==> src/rtl/cdb_broadcaster_pkg.sv <==
// Shared CDB definitions: producer tags, bus widths and the CDB payload type.
// Also imported by register_status and the reservation stations.
package cdb_defs;

  localparam int unsigned DATA_WIDTH = 16;
  localparam int unsigned TAG_WIDTH  = 2;
  localparam int unsigned NUM_SRC    = 3;
  localparam int unsigned CNT_WIDTH  = 8;

  typedef logic [TAG_WIDTH-1:0]  tag_t;
  typedef logic [DATA_WIDTH-1:0] data_t;

  localparam tag_t RES_STATION_ADD1 = 2'b00;
  localparam tag_t RES_STATION_ADD2 = 2'b01;
  localparam tag_t RES_STATION_MUL1 = 2'b10;
  localparam tag_t TAG_NONE         = 2'b11;

  // ADD1 holds first priority out of reset
  localparam logic [1:0] LAST_GRANT_RST = 2'd2;

  typedef struct packed {
    tag_t  tag;
    data_t data;
  } cdb_msg_t;

  // Source index reached by stepping 'step' places past 'last', modulo 3
  function automatic logic [1:0] rr_next(input logic [1:0] last, input logic [1:0] step);
    logic [2:0] sum;
    sum = 3'(last) + 3'(step);
    if (sum >= 3'd3) sum = sum - 3'd3;
    if (sum >= 3'd3) sum = sum - 3'd3;
    return sum[1:0];
  endfunction

  function automatic tag_t src_tag(input logic [1:0] idx);
    case (idx)
      2'd0:    return RES_STATION_ADD1;
      2'd1:    return RES_STATION_ADD2;
      2'd2:    return RES_STATION_MUL1;
      default: return TAG_NONE;
    endcase
  endfunction

endpackage

==> src/rtl/cdb_broadcaster_if.sv <==
// Source-result handshake and CDB broadcast bundle for cdb_broadcaster.
// master = functional-unit / listener side, slave = broadcaster.
interface cdb_broadcaster_if;
  import cdb_defs::*;

  logic [NUM_SRC-1:0]            Src_Valid;
  logic [NUM_SRC*DATA_WIDTH-1:0] Src_Data;
  logic [NUM_SRC-1:0]            Src_Ready;
  logic                          CDB_Valid;
  tag_t                          CDB_Tag;
  data_t                         CDB_Data;

  modport master (
    output Src_Valid, Src_Data,
    input  Src_Ready, CDB_Valid, CDB_Tag, CDB_Data
  );

  modport slave (
    input  Src_Valid, Src_Data,
    output Src_Ready, CDB_Valid, CDB_Tag, CDB_Data
  );

endinterface

==> src/rtl/cdb_broadcaster_rr_arbiter3.sv <==
// rr_arbiter3: combinational 3-way round-robin arbiter.
// Searches last+1, last+2, last+3 (mod 3); the pointer register lives in the caller.
module rr_arbiter3
  import cdb_defs::*;
(
  input  logic [2:0] req_i,
  input  logic [1:0] last_grant_i,
  output logic [2:0] grant_o,
  output logic [1:0] grant_idx_o,
  output logic       any_grant_o
);

  logic [1:0] idx;
  logic       found;

  always_comb begin : arbitrate
    grant_o     = '0;
    grant_idx_o = '0;
    found       = 1'b0;
    idx         = '0;
    for (int unsigned k = 1; k <= 3; k++) begin
      idx = rr_next(last_grant_i, 2'(k));
      if (!found && req_i[idx]) begin
        found        = 1'b1;
        grant_o[idx] = 1'b1;
        grant_idx_o  = idx;
      end
    end
    any_grant_o = found;
  end

endmodule

==> src/rtl/cdb_broadcaster.sv <==
// Common-data-bus broadcaster: one-entry holding buffer per source, round-robin
// grant, one registered tag+value broadcast per cycle. Option macro: CDB_PERF_EN.
module cdb_broadcaster
  import cdb_defs::*;
(
  input  logic               Clock,
  input  logic               Reset,
  cdb_broadcaster_if.slave   bus
`ifdef CDB_PERF_EN
  ,
  output logic [CNT_WIDTH-1:0] Conflict_Count
`endif
);

  logic [NUM_SRC-1:0]         full_q, full_d;
  data_t [NUM_SRC-1:0]        buf_q, buf_d;
  logic [1:0]                 last_grant_q, last_grant_d;
  logic                       cdb_valid_q, cdb_valid_d;
  cdb_msg_t                   cdb_q, cdb_d;

  logic [NUM_SRC-1:0]         accept;
  logic [NUM_SRC-1:0]         grant;
  logic [1:0]                 grant_idx;
  logic                       any_grant;
  data_t                      win_data;

  // Ready comes from registered state only, so no input-to-ready path exists
  assign bus.Src_Ready = ~full_q;
  assign accept        = bus.Src_Valid & ~full_q;

  rr_arbiter3 u_arb (
    .req_i        (full_q),
    .last_grant_i (last_grant_q),
    .grant_o      (grant),
    .grant_idx_o  (grant_idx),
    .any_grant_o  (any_grant)
  );

  always_comb begin : win_mux
    case (grant_idx)
      2'd0:    win_data = buf_q[0];
      2'd1:    win_data = buf_q[1];
      default: win_data = buf_q[2];
    endcase
  end

  // A granted buffer is full, so it never accepts on the same edge
  always_comb begin : next_state
    full_d       = full_q;
    buf_d        = buf_q;
    last_grant_d = last_grant_q;
    cdb_valid_d  = any_grant;
    cdb_d        = cdb_q;
    if (any_grant) begin
      full_d       = full_q & ~grant;
      last_grant_d = grant_idx;
      cdb_d.tag    = src_tag(grant_idx);
      cdb_d.data   = win_data;
    end
    for (int unsigned i = 0; i < NUM_SRC; i++) begin
      if (accept[i]) begin
        full_d[i] = 1'b1;
        buf_d[i]  = bus.Src_Data[i*DATA_WIDTH +: DATA_WIDTH];
      end
    end
  end

  always_ff @(posedge Clock or posedge Reset) begin : state_reg
    if (Reset) begin
      full_q       <= '0;
      buf_q        <= '0;
      last_grant_q <= LAST_GRANT_RST;
      cdb_valid_q  <= 1'b0;
      cdb_q        <= '0;
    end else begin
      full_q       <= full_d;
      buf_q        <= buf_d;
      last_grant_q <= last_grant_d;
      cdb_valid_q  <= cdb_valid_d;
      cdb_q        <= cdb_d;
    end
  end

  assign bus.CDB_Valid = cdb_valid_q;
  assign bus.CDB_Tag   = cdb_q.tag;
  assign bus.CDB_Data  = cdb_q.data;

`ifdef CDB_PERF_EN
  logic [CNT_WIDTH-1:0] conflict_q, conflict_d;
  logic                 multi_full;

  assign multi_full = (full_q[0] & full_q[1]) | (full_q[0] & full_q[2]) | (full_q[1] & full_q[2]);

  // Saturating count of edges with two or more results competing
  always_comb begin : conflict_next
    conflict_d = conflict_q;
    if (multi_full && (conflict_q != {CNT_WIDTH{1'b1}})) begin
      conflict_d = conflict_q + CNT_WIDTH'(1);
    end
  end

  always_ff @(posedge Clock or posedge Reset) begin : conflict_reg
    if (Reset) begin
      conflict_q <= '0;
    end else begin
      conflict_q <= conflict_d;
    end
  end

  assign Conflict_Count = conflict_q;
`endif

endmodule

==> src/flat_wrapper.sv <==
// flat-port wrapper written by rule: the top's interface ports become plain ports
module cdb_broadcaster_flat import cdb_defs::*;
  (Clock, Reset, bus_Src_Valid, bus_Src_Data, bus_Src_Ready, bus_CDB_Valid, bus_CDB_Tag, bus_CDB_Data);
  cdb_broadcaster_if bus_i ();
  input  logic Clock;
  input  logic Reset;
  input wire logic [$bits(bus_i.Src_Valid)-1:0] bus_Src_Valid;
  input wire logic [$bits(bus_i.Src_Data)-1:0] bus_Src_Data;
  output wire logic [$bits(bus_i.Src_Ready)-1:0] bus_Src_Ready;
  output wire logic [$bits(bus_i.CDB_Valid)-1:0] bus_CDB_Valid;
  output wire logic [$bits(bus_i.CDB_Tag)-1:0] bus_CDB_Tag;
  output wire logic [$bits(bus_i.CDB_Data)-1:0] bus_CDB_Data;
  assign bus_i.Src_Valid = bus_Src_Valid;
  assign bus_i.Src_Data = bus_Src_Data;
  assign bus_Src_Ready = bus_i.Src_Ready;
  assign bus_CDB_Valid = bus_i.CDB_Valid;
  assign bus_CDB_Tag = bus_i.CDB_Tag;
  assign bus_CDB_Data = bus_i.CDB_Data;
  cdb_broadcaster u_core (.Clock(Clock), .Reset(Reset), .bus(bus_i));
endmodule
==> config.mk <==
export PLATFORM = asap7
export DESIGN_NAME = cdb_broadcaster_flat
export DESIGN_NICKNAME = d
export VERILOG_FILES = /design/src/rtl/cdb_broadcaster_pkg.sv /design/src/rtl/cdb_broadcaster_if.sv /design/src/rtl/cdb_broadcaster_rr_arbiter3.sv /design/src/rtl/cdb_broadcaster.sv /design/src/flat_wrapper.sv
export SDC_FILE = /design/constraint.sdc
export NUM_CORES = 1
export LEC_CHECK = 0
export BUFFER_PORTS_ARGS = -buffer_cell BUFx2_ASAP7_75t_R
export CORE_MARGIN = 2
export CORE_UTILIZATION = 52
export CORNER = BC
export DETAILED_ROUTE_END_ITERATION = 12
export PLACE_DENSITY = 0.77
export SKIP_CTS_REPAIR_TIMING = 1
export SYNTH_ARGS = -nofsm -noshare
export SYNTH_HDL_FRONTEND = slang
export SYNTH_SLANG_ARGS = --single-unit
==> constraint.sdc <==
# times in ps, capacitances in fF
create_clock -name Clock -period 280 [get_ports Clock]
set_clock_uncertainty 20 [all_clocks]
set_input_delay 70 -clock Clock [delete_from_list [all_inputs] [get_ports Clock]]
set_output_delay 70 -clock Clock [all_outputs]
set_load 5 [all_outputs]
==> asap7_excerpts/config.mk <==
# Excerpt of asap7/config.mk
# A value set with ?= is a default, which the design's own settings replace.
export DONT_USE_CELLS          = *x1p*_ASAP7* *xp*_ASAP7*
export DONT_USE_CELLS          += SDF* ICG*
export IO_PLACER_H             ?= M4
export IO_PLACER_V             ?= M5
export PLACE_DENSITY ?= 0.60
export MIN_ROUTING_LAYER       ?= M2
export MIN_CLK_ROUTING_LAYER   ?= M4
export MAX_ROUTING_LAYER       ?= M7
==> asap7_excerpts/tech.lef <==
# Excerpt of asap7/lef/asap7_tech_1x_201209.lef
LAYER M1
  TYPE ROUTING ;
  DIRECTION VERTICAL ;
  PITCH 0.036 ;
  WIDTH 0.018 ;
END M1
LAYER M2
  TYPE ROUTING ;
  DIRECTION HORIZONTAL ;
  WIDTH 0.018 ;
  PITCH 0.045 0.036 ;
END M2
LAYER M3
  TYPE ROUTING ;
  DIRECTION VERTICAL ;
  PITCH 0.036 ;
  WIDTH 0.018 ;
END M3
LAYER M4
  TYPE ROUTING ;
  DIRECTION HORIZONTAL ;
  PITCH 0.048 ;
  WIDTH 0.024 ;
END M4
LAYER M5
  TYPE ROUTING ;
  DIRECTION VERTICAL ;
  PITCH 0.048 ;
  WIDTH 0.024 ;
END M5
LAYER M6
  TYPE ROUTING ;
  DIRECTION HORIZONTAL ;
  PITCH 0.064 ;
  WIDTH 0.032 ;
END M6
LAYER M7
  TYPE ROUTING ;
  DIRECTION VERTICAL ;
  PITCH 0.064 ;
  WIDTH 0.032 ;
  TYPE ROUTING ;
  DIRECTION VERTICAL ;
END M7
# Excerpt of asap7/lef/asap7sc7p5t_28_R_1x_220121a.lef
SITE asap7sc7p5t
  CLASS CORE ;
  SIZE 0.054 BY 0.270 ;
END asap7sc7p5t
==> asap7_excerpts/setRC.tcl <==
# Excerpt of asap7/setRC.tcl
# Resistance in kohm and capacitance in fF, per um of wire. Final timing uses extracted values instead.
set_layer_rc -layer M2 -resistance 4.62311E-02 -capacitance 1.84542E-01
set_layer_rc -layer M3 -resistance 3.63251E-02 -capacitance 1.53955E-01
set_layer_rc -layer M4 -resistance 2.03083E-02 -capacitance 1.89434E-01
set_layer_rc -layer M5 -resistance 1.93005E-02 -capacitance 1.71593E-01
set_layer_rc -layer M6 -resistance 1.18619E-02 -capacitance 1.76146E-01
set_layer_rc -layer M7 -resistance 1.25311E-02 -capacitance 1.47030E-01
set_wire_rc -signal -resistance 3.23151E-02 -capacitance 1.73323E-01
set_wire_rc -clock -resistance 5.13971E-02 -capacitance 1.44549E-01
==> asap7_excerpts/cells.lib <==
/* An excerpt, not the whole library; the values are those that the flow read. It holds, for a
   selection of cell families, the type with the most instances after synthesis of the first run.
   Some cells of the worst setup path after synthesis of the first run are included. Some of that
   path's arcs have their delay table, with only the index points near the path's slews and loads.
   Of an arc's conditions, only those that set its delay on the path are kept. All files have the
   units and conditions of the first. Everything else is left out. */
/* asap7/lib/NLDM/asap7sc7p5t_AO_RVT_FF_nldm_211120.lib.gz */
library (asap7sc7p5t_AO_RVT_FF_nldm_211120) {
  delay_model : table_lookup;
  capacitive_load_unit (1,ff);
  leakage_power_unit : "1pW";
  time_unit : "1ps";
  voltage_unit : "1V";
  nom_temperature : 0;
  nom_voltage : 0.77;
  operating_conditions (PVT_0P77V_0C) {
    process : 1;
    temperature : 0;
    voltage : 0.77;
  }
  lu_table_template (delay_template_7x7_x1) {
    variable_1 : input_net_transition;
    variable_2 : total_output_net_capacitance;
  }
  cell (AOI22x1_ASAP7_75t_R) {
    area : 0.1458;
    pin (Y) {
      direction : output;
      function : "(!A1 * !B1) + (!A1 * !B2) + (!A2 * !B1) + (!A2 * !B2)";
      max_capacitance : 46.08;
      timing () {
        related_pin : "B2";
        timing_sense : negative_unate;
        timing_type : combinational;
        when : "(!A1 * A2 * B1)";
        cell_rise (delay_template_7x7_x1) {
          index_1 ("5, 10");
          index_2 ("0.72, 1.44, 2.88");
          values ( \
            "8.82353, 10.7459, 14.4873", \
            "9.95373, 11.8858, 15.6784" \
          );
        }
      }
    }
    pin (A1) {
      direction : input;
      capacitance : 1.19891;
      rise_capacitance : 1.19891;
      fall_capacitance : 1.18192;
    }
    pin (A2) {
      direction : input;
      capacitance : 1.33496;
      rise_capacitance : 1.33496;
      fall_capacitance : 1.33453;
    }
    pin (B1) {
      direction : input;
      capacitance : 1.10319;
      rise_capacitance : 1.10246;
      fall_capacitance : 1.10319;
    }
    pin (B2) {
      direction : input;
      capacitance : 1.24856;
      rise_capacitance : 1.23395;
      fall_capacitance : 1.24856;
    }
  }
}
/* asap7/lib/NLDM/asap7sc7p5t_INVBUF_RVT_FF_nldm_220122.lib.gz */
library (asap7sc7p5t_INVBUF_RVT_FF_nldm_211120) {
  lu_table_template (delay_template_7x7_x1) {
    variable_1 : input_net_transition;
    variable_2 : total_output_net_capacitance;
  }
  cell (BUFx6f_ASAP7_75t_R) {
    area : 0.1458;
    pin (Y) {
      direction : output;
      function : "A";
      max_capacitance : 184.32;
      timing () {
        related_pin : "A";
        timing_sense : positive_unate;
        timing_type : combinational;
        cell_fall (delay_template_7x7_x1) {
          index_1 ("10, 20");
          index_2 ("2.88, 5.76, 11.52");
          values ( \
            "13.3651, 14.9841, 17.745", \
            "16.4406, 18.0847, 20.795" \
          );
        }
      }
    }
    pin (A) {
      direction : input;
      capacitance : 1.33316;
      rise_capacitance : 1.33316;
      fall_capacitance : 1.32962;
    }
  }
  cell (INVx1_ASAP7_75t_R) {
    area : 0.04374;
    leakage_power () {
      value : 32.6162;
    }
    pin (Y) {
      direction : output;
      function : "!A";
      max_capacitance : 46.08;
    }
    pin (A) {
      direction : input;
      capacitance : 0.683716;
      rise_capacitance : 0.683678;
      fall_capacitance : 0.683716;
    }
  }
}
/* asap7/lib/NLDM/asap7sc7p5t_OA_RVT_FF_nldm_211120.lib.gz */
library (asap7sc7p5t_OA_RVT_FF_nldm_211120) {
  lu_table_template (delay_template_7x7_x1) {
    variable_1 : input_net_transition;
    variable_2 : total_output_net_capacitance;
  }
  cell (OA211x2_ASAP7_75t_R) {
    area : 0.11664;
    pin (Y) {
      direction : output;
      function : "(A1 * B * C) + (A2 * B * C)";
      max_capacitance : 92.16;
      timing () {
        related_pin : "C";
        timing_sense : positive_unate;
        timing_type : combinational;
        when : "(A1 * A2 * B)";
        cell_fall (delay_template_7x7_x1) {
          index_1 ("5, 10");
          index_2 ("1.44, 2.88, 5.76");
          values ( \
            "27.1437, 30.0481, 34.6625", \
            "28.6706, 31.5883, 36.2155" \
          );
        }
      }
    }
    pin (A1) {
      direction : input;
      capacitance : 0.541166;
      rise_capacitance : 0.536639;
      fall_capacitance : 0.541166;
    }
    pin (A2) {
      direction : input;
      capacitance : 0.570419;
      rise_capacitance : 0.570067;
      fall_capacitance : 0.570419;
    }
    pin (B) {
      direction : input;
      capacitance : 0.437017;
      rise_capacitance : 0.437017;
      fall_capacitance : 0.430291;
    }
    pin (C) {
      direction : input;
      capacitance : 0.447261;
      rise_capacitance : 0.447261;
      fall_capacitance : 0.439142;
    }
  }
  cell (OA21x2_ASAP7_75t_R) {
    area : 0.10206;
    leakage_power () {
      value : 118.393;
    }
    pin (Y) {
      direction : output;
      function : "(A1 * B) + (A2 * B)";
      max_capacitance : 92.16;
    }
    pin (A1) {
      direction : input;
      capacitance : 0.618357;
      rise_capacitance : 0.61012;
      fall_capacitance : 0.618357;
    }
    pin (A2) {
      direction : input;
      capacitance : 0.64849;
      rise_capacitance : 0.64849;
      fall_capacitance : 0.648421;
    }
    pin (B) {
      direction : input;
      capacitance : 0.636321;
      rise_capacitance : 0.636321;
      fall_capacitance : 0.629252;
    }
  }
}
/* asap7/lib/NLDM/asap7sc7p5t_SIMPLE_RVT_FF_nldm_211120.lib.gz */
library (asap7sc7p5t_SIMPLE_RVT_FF_nldm_250407) {
  cell (NAND2x1_ASAP7_75t_R) {
    area : 0.08748;
    cell_leakage_power : 73.0228;
    leakage_power () {
      value : 73.0228;
    }
    pin (Y) {
      direction : output;
      function : "(!A) + (!B)";
      max_capacitance : 46.08;
    }
    pin (A) {
      direction : input;
      capacitance : 1.07898;
      rise_capacitance : 1.07898;
      fall_capacitance : 1.04531;
    }
    pin (B) {
      direction : input;
      capacitance : 1.08055;
      rise_capacitance : 1.07894;
      fall_capacitance : 1.08055;
    }
  }
}
/* asap7/lib/NLDM/asap7sc7p5t_SEQ_RVT_FF_nldm_220123.lib */
library (asap7sc7p5t_SEQ_RVT_FF_nldm_220123) {
  lu_table_template (delay_template_7x7) {
    variable_1 : input_net_transition;
    variable_2 : total_output_net_capacitance;
  }
  cell (DFFASRHQNx1_ASAP7_75t_R) {
    area : 0.37908;
    leakage_power () {
      value : 190.671;
    }
    pin (QN) {
      direction : output;
      function : "IQN";
      max_capacitance : 46.08;
      timing () {
        related_pin : "CLK";
        timing_sense : non_unate;
        timing_type : rising_edge;
        cell_rise (delay_template_7x7) {
          index_1 ("5, 10");
          index_2 ("5.76, 11.52, 23.04");
          values ( \
            "55.9834, 72.4464, 103.23", \
            "57.5094, 74.0094, 104.727" \
          );
        }
      }
    }
    pin (CLK) {
      direction : input;
      capacitance : 0.503152;
      rise_capacitance : 0.503152;
      fall_capacitance : 0.502958;
    }
    pin (D) {
      direction : input;
      capacitance : 0.623429;
      rise_capacitance : 0.623429;
      fall_capacitance : 0.620511;
    }
    pin (RESETN) {
      direction : input;
      capacitance : 0.802909;
      rise_capacitance : 0.802909;
      fall_capacitance : 0.800303;
    }
    pin (SETN) {
      direction : input;
      capacitance : 1.16446;
      rise_capacitance : 1.16211;
      fall_capacitance : 1.16446;
    }
    ff (IQN,IQNN) {
      clear : "!SETN";
      clocked_on : "CLK";
      next_state : "!D";
      preset : "!RESETN";
    }
  }
}
# Yosys cells after proc, flatten, opt, wreduce, memory -nomap -nowiden
# Index checks and enable logic that the tools add are counted.
# totals
regBits	72
out_inout_bits	22
elab_cells	83
in_bits	53
# op_classes
n_mux	33
n_addsub	9
order_cmp	12
n_eq_ne	2
bitwise	6
n_reduce_logical	11
# ops
operator	count
one-hot mux 16 bit (2 select lines)	1
2-to-1 mux 3 bit	7
>= comparator 3 x 2 -> 1 bit, second input constant	6
2-to-1 mux 1 bit	12
2-to-1 mux 2 bit	6
< comparator 2 x 3 -> 1 bit, second input constant	3
subtractor 3 x 2 -> 3 bit, second input constant	3
adder 2 x 2 -> 3 bit, second input constant	2
AND 3 bit	2
binary-select mux 1 bit (select 2 bit)	3
demux 1 bit (select 2 bit)	3
>= comparator 2 x 1 -> 1 bit, second input constant	3
inverter 3 bit	2
OR 3 bit	2
one-hot mux 2 bit (3 select lines)	1
nonzero test 2 bit	3
subtractor 2 bit, second input constant	3
logical AND 1 bit	5
adder 2 x 1 -> 3 bit, second input constant	1
== test 2 x 1 -> 1 bit, second input constant	1
== test 2 bit, second input constant	1
logical NOT 1 bit	2
logical NOT 2 bit	1

# Logic depth before layout (Yosys ltp)
# Gate-level depths: netlist of the first run.
# logic_depth
word_depth	18
depth_mapped	8
ltp_nobuf	5

# Cells and area by module
# From an unflattened synthesis of the first run, not the netlist that was laid out.
# unflattened
hier_cells	307
area_unflattened_um2	48.901
# by_module_without_submodules
mod	area_per_inst_um2	seq_area_each_um2	n_inst	cells_each
cdb_broadcaster	47.545	26.915	1	292
rr_arbiter3	1.356	0.000	1	15

# Worst setup path before layout of the first run
# No wires, ideal clock.
# synth_path
path_type	register -> register
from	register u_core.full_q[2]
to	register u_core.cdb_q, in the netlist u_core.bus.CDB_Data[0]
required_time_ps	244.5
path_stages_with_launch	9
arrival_time_ps	191.4
n_path_buf	3
setup_ps	15.5
path_slack_ps	53.1
path_cell_list	DFFASRHQNx1 > BUFx6f > INVx4 > OR4x1 > OA211x2 > BUFx6f > BUFx12f > OA22x2 > AOI22x1
# synth_between
elab_chain_cells	11
elab_cells_between_ends	19
# synth_rtl
element	line	rtl
start: declaration	cdb_broadcaster.sv:15	logic [NUM_SRC-1:0] full_q, full_d;
start signal: assignment	cdb_broadcaster.sv:76	full_q <= full_d;
binary-select mux 1 bit (select 2 bit)	cdb_broadcaster_rr_arbiter3.sv:23	if (!found && req_i[idx]) begin
2-to-1 mux 1 bit (not written as such)	cdb_broadcaster_rr_arbiter3.sv:23	
2-to-1 mux 1 bit	cdb_broadcaster_rr_arbiter3.sv:23	
logical NOT 1 bit	cdb_broadcaster_rr_arbiter3.sv:23	
logical AND 1 bit	cdb_broadcaster_rr_arbiter3.sv:23	
2-to-1 mux 1 bit	cdb_broadcaster_rr_arbiter3.sv:23	
logical NOT 1 bit	cdb_broadcaster_rr_arbiter3.sv:23	
logical AND 1 bit	cdb_broadcaster_rr_arbiter3.sv:23	
2-to-1 mux 2 bit	cdb_broadcaster_rr_arbiter3.sv:23	
== test 2 x 1 -> 1 bit or logical NOT 2 bit (tied branches)	cdb_broadcaster.sv:40	case (grant_idx)
one-hot mux 16 bit (2 select lines)	cdb_broadcaster.sv:40	
end signal: assignment	cdb_broadcaster.sv:74	cdb_q <= '0;
end signal: assignment	cdb_broadcaster.sv:80	cdb_q <= cdb_d;
end: declaration	cdb_broadcaster.sv:19	cdb_msg_t cdb_q, cdb_d;
# Several ways; a longest one is shown, not always the timed one. The select of a mux whose other input is x is not followed.
# A chain may end at the register's enable or synchronous reset.

# Worst setup path in the final report of the first run
# layout_path
from	register u_core.cdb_q, in the netlist u_core.bus.CDB_Tag[0]
to	output port bus_CDB_Tag[0]
# layout_rtl
element	line	rtl
end: declaration	flat_wrapper.sv:11	output wire logic [$bits(bus_i.CDB_Tag)-1:0] bus_CDB_Tag;
# No word-level cell between the ends.

# The excerpt's cells in the synthesized netlist of the first run
# synth_cells_by_type
lib_cell	count	area_um2
DFFASRHQNx1	71	26.915
OA21x2	65	6.634
NAND2x1	54	4.724
INVx1	24	1.050
AOI22x1	17	2.479
BUFx6f	2	0.292
OA211x2	1	0.117
types not in the excerpt (17)	54	5.803
all cells	288	48.012

# Slew, load and delay along the worst setup path after synthesis of the first run
# No wires, ideal clock.
# synth_launch
path_type	register -> register
launch_clock_arrival_ps	0.0
# synth_arcs
lib_cell	arc	edges	input_slew_ps	fanout	load_fF	cell_delay_ps	out_arrival_ps
DFFASRHQNx1	CLK -> QN	rise -> rise	0.0	2	6.33	56.1	56.1
BUFx6f	A -> Y	rise -> rise	47.1	7	7.71	22.4	78.4
INVx4	A -> Y	rise -> fall	12.2	3	2.40	5.6	84.1
OR4x1	B -> Y	fall -> fall	6.3	1	0.44	22.9	106.9
OA211x2	C -> Y	fall -> fall	8.4	1	1.33	28.0	134.9
BUFx6f	A -> Y	fall -> fall	11.0	7	6.49	15.6	150.5
BUFx12f	A -> Y	fall -> fall	9.0	10	6.50	13.7	164.3
OA22x2	A2 -> Y	fall -> fall	6.8	1	1.25	17.8	182.1
AOI22x1	B2 -> Y	fall -> rise	8.4	1	0.62	9.3	191.4
# synth_path_end
arrival_time_ps	191.4
required_time_ps	244.5
path_slack_ps	53.1

==> summary by stage, run 1 <==
Logic synthesis
The flop and latch count out of synthesis is 71. The synthesized instance count is 288. The top cell type's share of synthesized area is 56.1%. The synthesized cell area is 48.0 um2. The distinct cell type count of the synthesized netlist is 24. The number of synthesis warnings is 1. The largest total area in the synthesized netlist belongs to DFFASRHQNx1. The mean cell area of the mapped netlist is 0.167 um2.

Ranked by total cell area, the synthesized netlist is headed by DFFASRHQNx1 (56%), OA21x2 (14%), NAND2x1 (9.8%). The share of synthesized area occupied by flip-flops and latches is 56.1%.

CTS
The clock reaches the later pin of the worst-skew pair after 45 ps. The TritonCTS clock tree is done. CTS built an H-tree with a depth of 3. Clock tree synthesis selected as its root buffer the cell BUFx2. The buffer depth of the longest clock path is 2. The sink count of the clock tree is 71.

The clock-pin slew on the worst setup and hold paths is 24 ps. The number of CTS-inserted buffers is 9.

Critical path
Walking the worst path, the cells encountered are INVx1, BUFx2. The maximum fanout along the worst path is 7. At the worst endpoint, the arrival time is 155 ps. The number of cell instances on the worst register-to-register path is 5.

The worst setup path is of the flop to primary output kind. The critical path launch point type is a flop. The endpoint identified for the worst register-to-register timing path is u_core.bus.CDB_Data[0]. For the worst setup path, the data required time is 190 ps. The cell at the slowest stage of the critical path is DFFASRHQNx1. On the worst path, the slowest cell contributes a delay of 62 ps.

The startpoint identified for the worst register-to-register timing path is u_core.full_q[2]. Across all register-to-register paths, the minimum setup slack is 53 ps. The critical path startpoint is u_core.bus.CDB_Tag[0].

STA classifies the critical path endpoint as a primary output.

GRT
The aggregate global-route resource usage is 6.54%. The via count of the first global-routing pass is 2,868. The first global-routing pass estimated 1530 um of wire. The sum of overflow across all layers after global routing is 0. Entering global routing, the biggest net connects 43 pins.

STA
Setup violations remaining at the end of the flow were counted as 0. Dividing the final minimum period by the clock period gives 87.5%. Setup repair after global routing left no endpoint under its margin. For this run, the top clock speed supported by timing is 4080 MHz. The number of max-slew violations in the final report is 0. Adding up every negative setup slack in the final design gives 0 ps.

The transition at the pin with the smallest max-transition slack is 80.9 ps. The final count of hold timing violations is 0. The worst relative slew slack is 74.7%. The smallest clock period supported by the final layout is computed as 245 ps.

Drt
Dividing the detail-routed wire length by the instance count gives 1.97 um. The detailed-routing wirelength on M2 is 408 um. The total routed wirelength is 982 um. The highest metal layer with signal wires is M5. The first detailed-routing pass took 3 iterations.

The remaining design rule violation count is 0. Summed over all nets, wire length on M4 after detailed routing comes to 107 um. The M3 layer wire length in the routed design is 409 um. The final antenna-violating net count is 0. The number of DRC markers in iteration 0 is 141. In the routed layout, each cell is associated on average with a via count of 6.41. The final route contains 3,197 vias.

Layout
The net count of the finished layout is 481. Compared with the post-synthesis result, the final layout area differs by 21.9%. The final cell count without fillers is 499. The repair_antennas step left the layout with diodes totalling 0. In the layout the commonest cells are BUFx2 (86), DFFASRHQNx1 (71), TIEHIx1 (71), OA21x2 (65), NAND2x1 (54). The post-route netlist has 42.2% of its cells at a drive strength greater than 1. The library cell used most frequently in the layout, excluding fill and tap cells, is BUFx2.

Die
From left edge to right edge, the die measures 13.6 um. The core region is 87.2 um2. The area of the die is 185 um2. The height of the die is 13.6 um. In this run the core area contains 34 standard-cell rows.

During I/O placement, the number of pins put on the boundary was 75. The effective utilization at floorplan is 55.0%.

Placement
After detailed placement, the design holds a cell count of 485. Routability-driven placement finished with a final weighted congestion of 0.545. Summed over all nets, the half-perimeter wirelength after detailed placement is 762 um. The number of port buffers is 74.

Power and ir drop
Summed over all cells, the static leakage comes to 26.0 nW. The worst-case IR drop observed on VDD is 8080 uV. The power per standard cell area is 37,600 nW/um2.

Worst hold path
The class of the tightest hold or removal check is input pin to async pin.

Flow run
The number of max-capacitance violations reported is 0.

Run status
The flow ran to the end, and the final reports show no timing, DRC or antenna violations.
[flip-flops by register name (all words and copies together) (netlist names)]
name	cells
u_core.buf_q	48
u_core.bus.CDB_Data	16
u_core.bus.CDB_Tag	2
u_core.bus.CDB_Valid	1
u_core.full_q	3
u_core.last_grant_q	1
[power by group]
group | internal (mW) | switching (mW)
Clock | 0.104 | 0.122
Sequential | 0.696 | 0.186
Combinational | 0.553 | 0.540
Total | 1.35 | 0.848
[metal layers]
metal / up-vias / global-route usage, %
M5: 0 / 2.90
M1: 1177 / -
M7: - / 0
M6: 0 / 0
M4: 50 / 3.07
M2: 1785 / 16.0
M3: 185 / 10.6
[logic make-up after synthesis]
group                      count (synthesis)  share of synthesized area [%]
AOI/OAI and AO/OA                        107                           25.9
adders and majority gates                  1                          0.273
buffers and inverters                     47                           6.53
DFF                                       71                           56.1
other                                      1                         0.0911
and+or+nand+nor                           61                           11.1
[worst max-delay path by stage]
stage	endpoint	slack, ps
floorplan	u_core.last_grant_q[1]	3
global route	bus_CDB_Tag[0]	27
finish	bus_CDB_Tag[0]	35
detailed placement	u_core.bus.CDB_Data[0]	61
global placement	u_core.bus.CDB_Data[10]	65
CTS	bus_CDB_Tag[0]	34
[stage by stage]
step | power, mW | hold slack, ps | setup slack [ps] | utilization, % | cell area [um2]
floorplan | 1.87 | 17.2 | 2.96 | - | 51.1
detailed placement | 1.99 | 18.7 | 60.6 | 65.5 | 57.2
finish | 2.20 | 6.60 | 34.9 | 67.1 | 58.5
global route | 2.27 | 4.95 | 26.9 | 67.1 | 58.5
CTS | 2.20 | 7.00 | 34.0 | 67.1 | 58.5
global placement | 1.97 | 18.4 | 64.9 | 65.5 | 57.2
[critical path, delay by kind of cell (launching register included)]
| kind | cells | cell delay [ps] |
|---|---|---|
| flops | 1 | 62 |
| buf+inv | 2 | 46 |
[cell usage after synthesis]
cell type and count:
DFFASRHQNx1 71, BUFx2 14, NAND2x1 54, AND3x1 2, OR3x1 1, INVx1 24, MAJx2 1, BUFx6f 2
OA22x2 16, TIEHIx1 1, INVx3 1, AO21x1 4, NOR2x1 1, INVx4 1, AND2x2 1, OR2x2 1
OA21x2 65, BUFx12f 1, AO221x1 2, BUFx3 4, OR4x1 1, OA211x2 1, AOI22x1 17, OAI21x1 2
[final cells by class]
cell class | instances | area, um2
fillers | 494 | 28.7
flip-flops and latches | 71 | 26.9
multi-input cells | 169 | 17.9
repair buffers | 80 | 6.04
tie cells | 71 | 3.11
well taps | 68 | 1.98
clock buffers | 14 | 1.34
inverters | 26 | 1.22
No activity file was read; power rests on OpenSTA's default activity.
==> run 2, diff against run 1 <==
CTS_BUF_LIST = BUFx8_ASAP7_75t_R   (was default)
SETUP_SLACK_MARGIN = 30.0   (was default)
==> run 2 against run 1 <==
  * Hold slack improved by 12 ps
  * Clock power increased by 46%
  * Critical path depth stayed put
  * Register-to-register slack hardly changed
  * Die area unchanged
  * Flip-flop and latch count unchanged
  * Sequential share of layout area shrank 0.70 points
  * Combinational power is essentially flat
  * Worst setup slack improved by 7.7 ps
  * Clock-buffer cell count fell by 3
  * Critical path type unchanged
  * Largest power group unchanged
  * Highest routed layer unchanged
==> summary by stage, run 2 (same netlist as run 1, synthesis figures left out) <==
Critical path
Walking the worst path, the cells encountered are INVx1, BUFx2. The worst setup path is captured at a primary output. The class of the most critical setup path is flop to primary output.

The number of cell instances on the worst register-to-register path is 5. The critical path launch point type is a flop. The critical path required time is 190 ps. At the worst endpoint, the arrival time is 147 ps. The cell at the slowest stage of the critical path is DFFASRHQNx1. The critical path's top delay family is flip-flops. The critical path contains buffers and inverters numbering 2 combined. The endpoint of the most critical register-to-register path is u_core.bus.CDB_Data[8]. The maximum single-stage delay on the critical path is 59 ps.

The maximum fanout along the worst path is 7. Across all register-to-register paths, the minimum setup slack is 55 ps. The number of cells on the critical path is 2. The launch point of the worst reg-to-reg path is u_core.full_q[2].

Drt
The per-cell routed wire length is 1.98 um. The routed via count is 3,270. The pre-antenna-repair detailed-routing pass consisted of 4 iterations.

Summed over all layers, the routed wires come to 992 um. The remaining design rule violation count is 0. The detail route stage leaves a number of antenna-violating nets equal to 0. The vias per cell is 6.53.

The first routing iteration left 105 violations.

Die
The effective utilization at floorplan is 55.0%. The core footprint is 87.2 um2. The die covers 185 um2. In this run the core area contains 34 standard-cell rows. From left edge to right edge, the die measures 13.6 um. The die is 13.6 um tall. The top-level I/O count is 75.

STA
The number of max-slew violations in the final report is 0. The worst path meets setup with 42.6 ps of slack. Setup repair after global routing left no endpoint under its margin. The maximum operating frequency is 4210 MHz. Hold timing on the final database bottoms out at a slack of 18.7 ps. The worst relative slew slack is 61.0%. The final count of hold timing violations is 0. Dividing the final minimum period by the clock period gives 84.8%. The worst path in the final design needs a cycle of 237 ps, including I/O delays and setup. The transition at the pin with the smallest max-transition slack is 125 ps. The count of final setup violators is 0. The setup total negative slack is 0 ps.

Worst hold path
For hold timing, the worst endpoint is u_core.bus.CDB_Data[14]. Counting instances, the worst hold path has a depth of 1. In this run the most critical hold path is launched from u_core.bus.CDB_Data[14]. In this run the worst hold path is classified as flop to flop.

CTS
The TritonCTS clock tree is done. The clock-pin slew on the worst setup and hold paths is 12 ps. The buffer cell driving the clock tree root is BUFx8. The number of levels the H-tree was split into is 3. In this run the deepest clock path goes through 2 buffers.

The number of CTS-inserted buffers is 9. The source-to-sink clock delay at the later pin of the worst-skew pair is 40 ps. The clock drives 71 sinks.

GRT
The M3 usage is 11.3%. The via count of the first global-routing pass is 2,977. For this run, global-route usage on M2 was measured as 16.2%. M2 is the most crowded layer.

Entering global routing, the biggest net connects 37 pins. The first global-routing pass estimated 1580 um of wire. The sum of overflow across all layers after global routing is 0. The aggregate global-route resource usage is 6.68%. Global routing consumed, on the M4 layer, 3.07% of the routing resources.

Layout
The layout cell share with drive strength beyond 1 is 42.5%. The largest register by flop count is u_core.buf_q. The flip-flop count of the largest register after layout is 48. The count of inserted antenna diode cells is 0.

The final cell count without fillers is 501. The sequential cell area in the final layout is 26.9 um2. The filler cells instantiated in the layout total 474.

The layout overhead on the synthesized area is 23.8%. The utilization of the core after routing is 68.1%. The library cells used most frequently in the layout, excluding fill and tap cells, are BUFx2 (74), DFFASRHQNx1 (71), TIEHIx1 (71), OA21x2 (65), NAND2x1 (54). Summing all multi-input logic gate instances after layout gives 17.9 um2. The finished layout cell area is 59.4 um2. The net count reported at finish is 481. The library cell used most frequently in the layout, excluding fill and tap cells, is BUFx2.

Placement
The cell area after placement is 57.1 um2. The detailed placement HPWL is 746 um. Counting tap cells, the placed design contains a total of 485 instances. At the end of routability-driven placement, the weighted congestion stood at 0.547. OpenSTA, run right after detailed placement, puts the worst setup slack at 60.4 ps. The number of port buffers is 74.

Power and ir drop
The post-layout total power is 2.31 mW. The maximum VDD drop is 9390 uV. The power per standard cell area is 38,900 nW/um2.

For this design the static power due to leakage is 26.9 nW.

Flow run
Max-cap violations in this run came to 0.

Run status
The flow ran to the end, and the final reports show no timing, DRC or antenna violations.
## run 2: final cells by class
cell class	instances	area share (%)
inverters	26	2.06
flip-flops and latches	71	45.3
well taps	68	3.34
clock buffers	11	3.24
repair buffers	80	10.1
tie cells	71	5.23
multi-input cells	169	30.2
clock inverters	5	0.638
## run 2: worst max-delay path by stage
| stage | start | end | slack [ps] |
|---|---|---|---|
| 2_1_floorplan | u_core.full_q[2] | u_core.bus.CDB_Data[0] | 53 |
| 3_3_place_gp | u_core.full_q[2] | u_core.bus.CDB_Data[15] | 62 |
| 3_5_place_dp | u_core.full_q[2] | u_core.bus.CDB_Data[1] | 60 |
| 4_1_cts | u_core.bus.CDB_Tag[0] | bus_CDB_Tag[0] | 42 |
| 5_1_grt | u_core.bus.CDB_Tag[0] | bus_CDB_Tag[0] | 38 |
| 6_report | u_core.bus.CDB_Tag[0] | bus_CDB_Tag[0] | 43 |
## run 2: where the power goes
group	leakage [nW]	switching, mW	internal, mW
Combinational	16.2	0.545	0.552
Clock	1.94	0.145	0.185
Sequential	8.69	0.181	0.701
Total	26.9	0.871	1.44
## run 2: layer usage
layer	share of wire (%)	routed length, um	vias to the layer above
M1	-	-	1179
M2	38	380	1817
M3	43	429	230
M4	14	134	44
M5	4.8	48	0
M6	0	0	0
M7	0	0	-
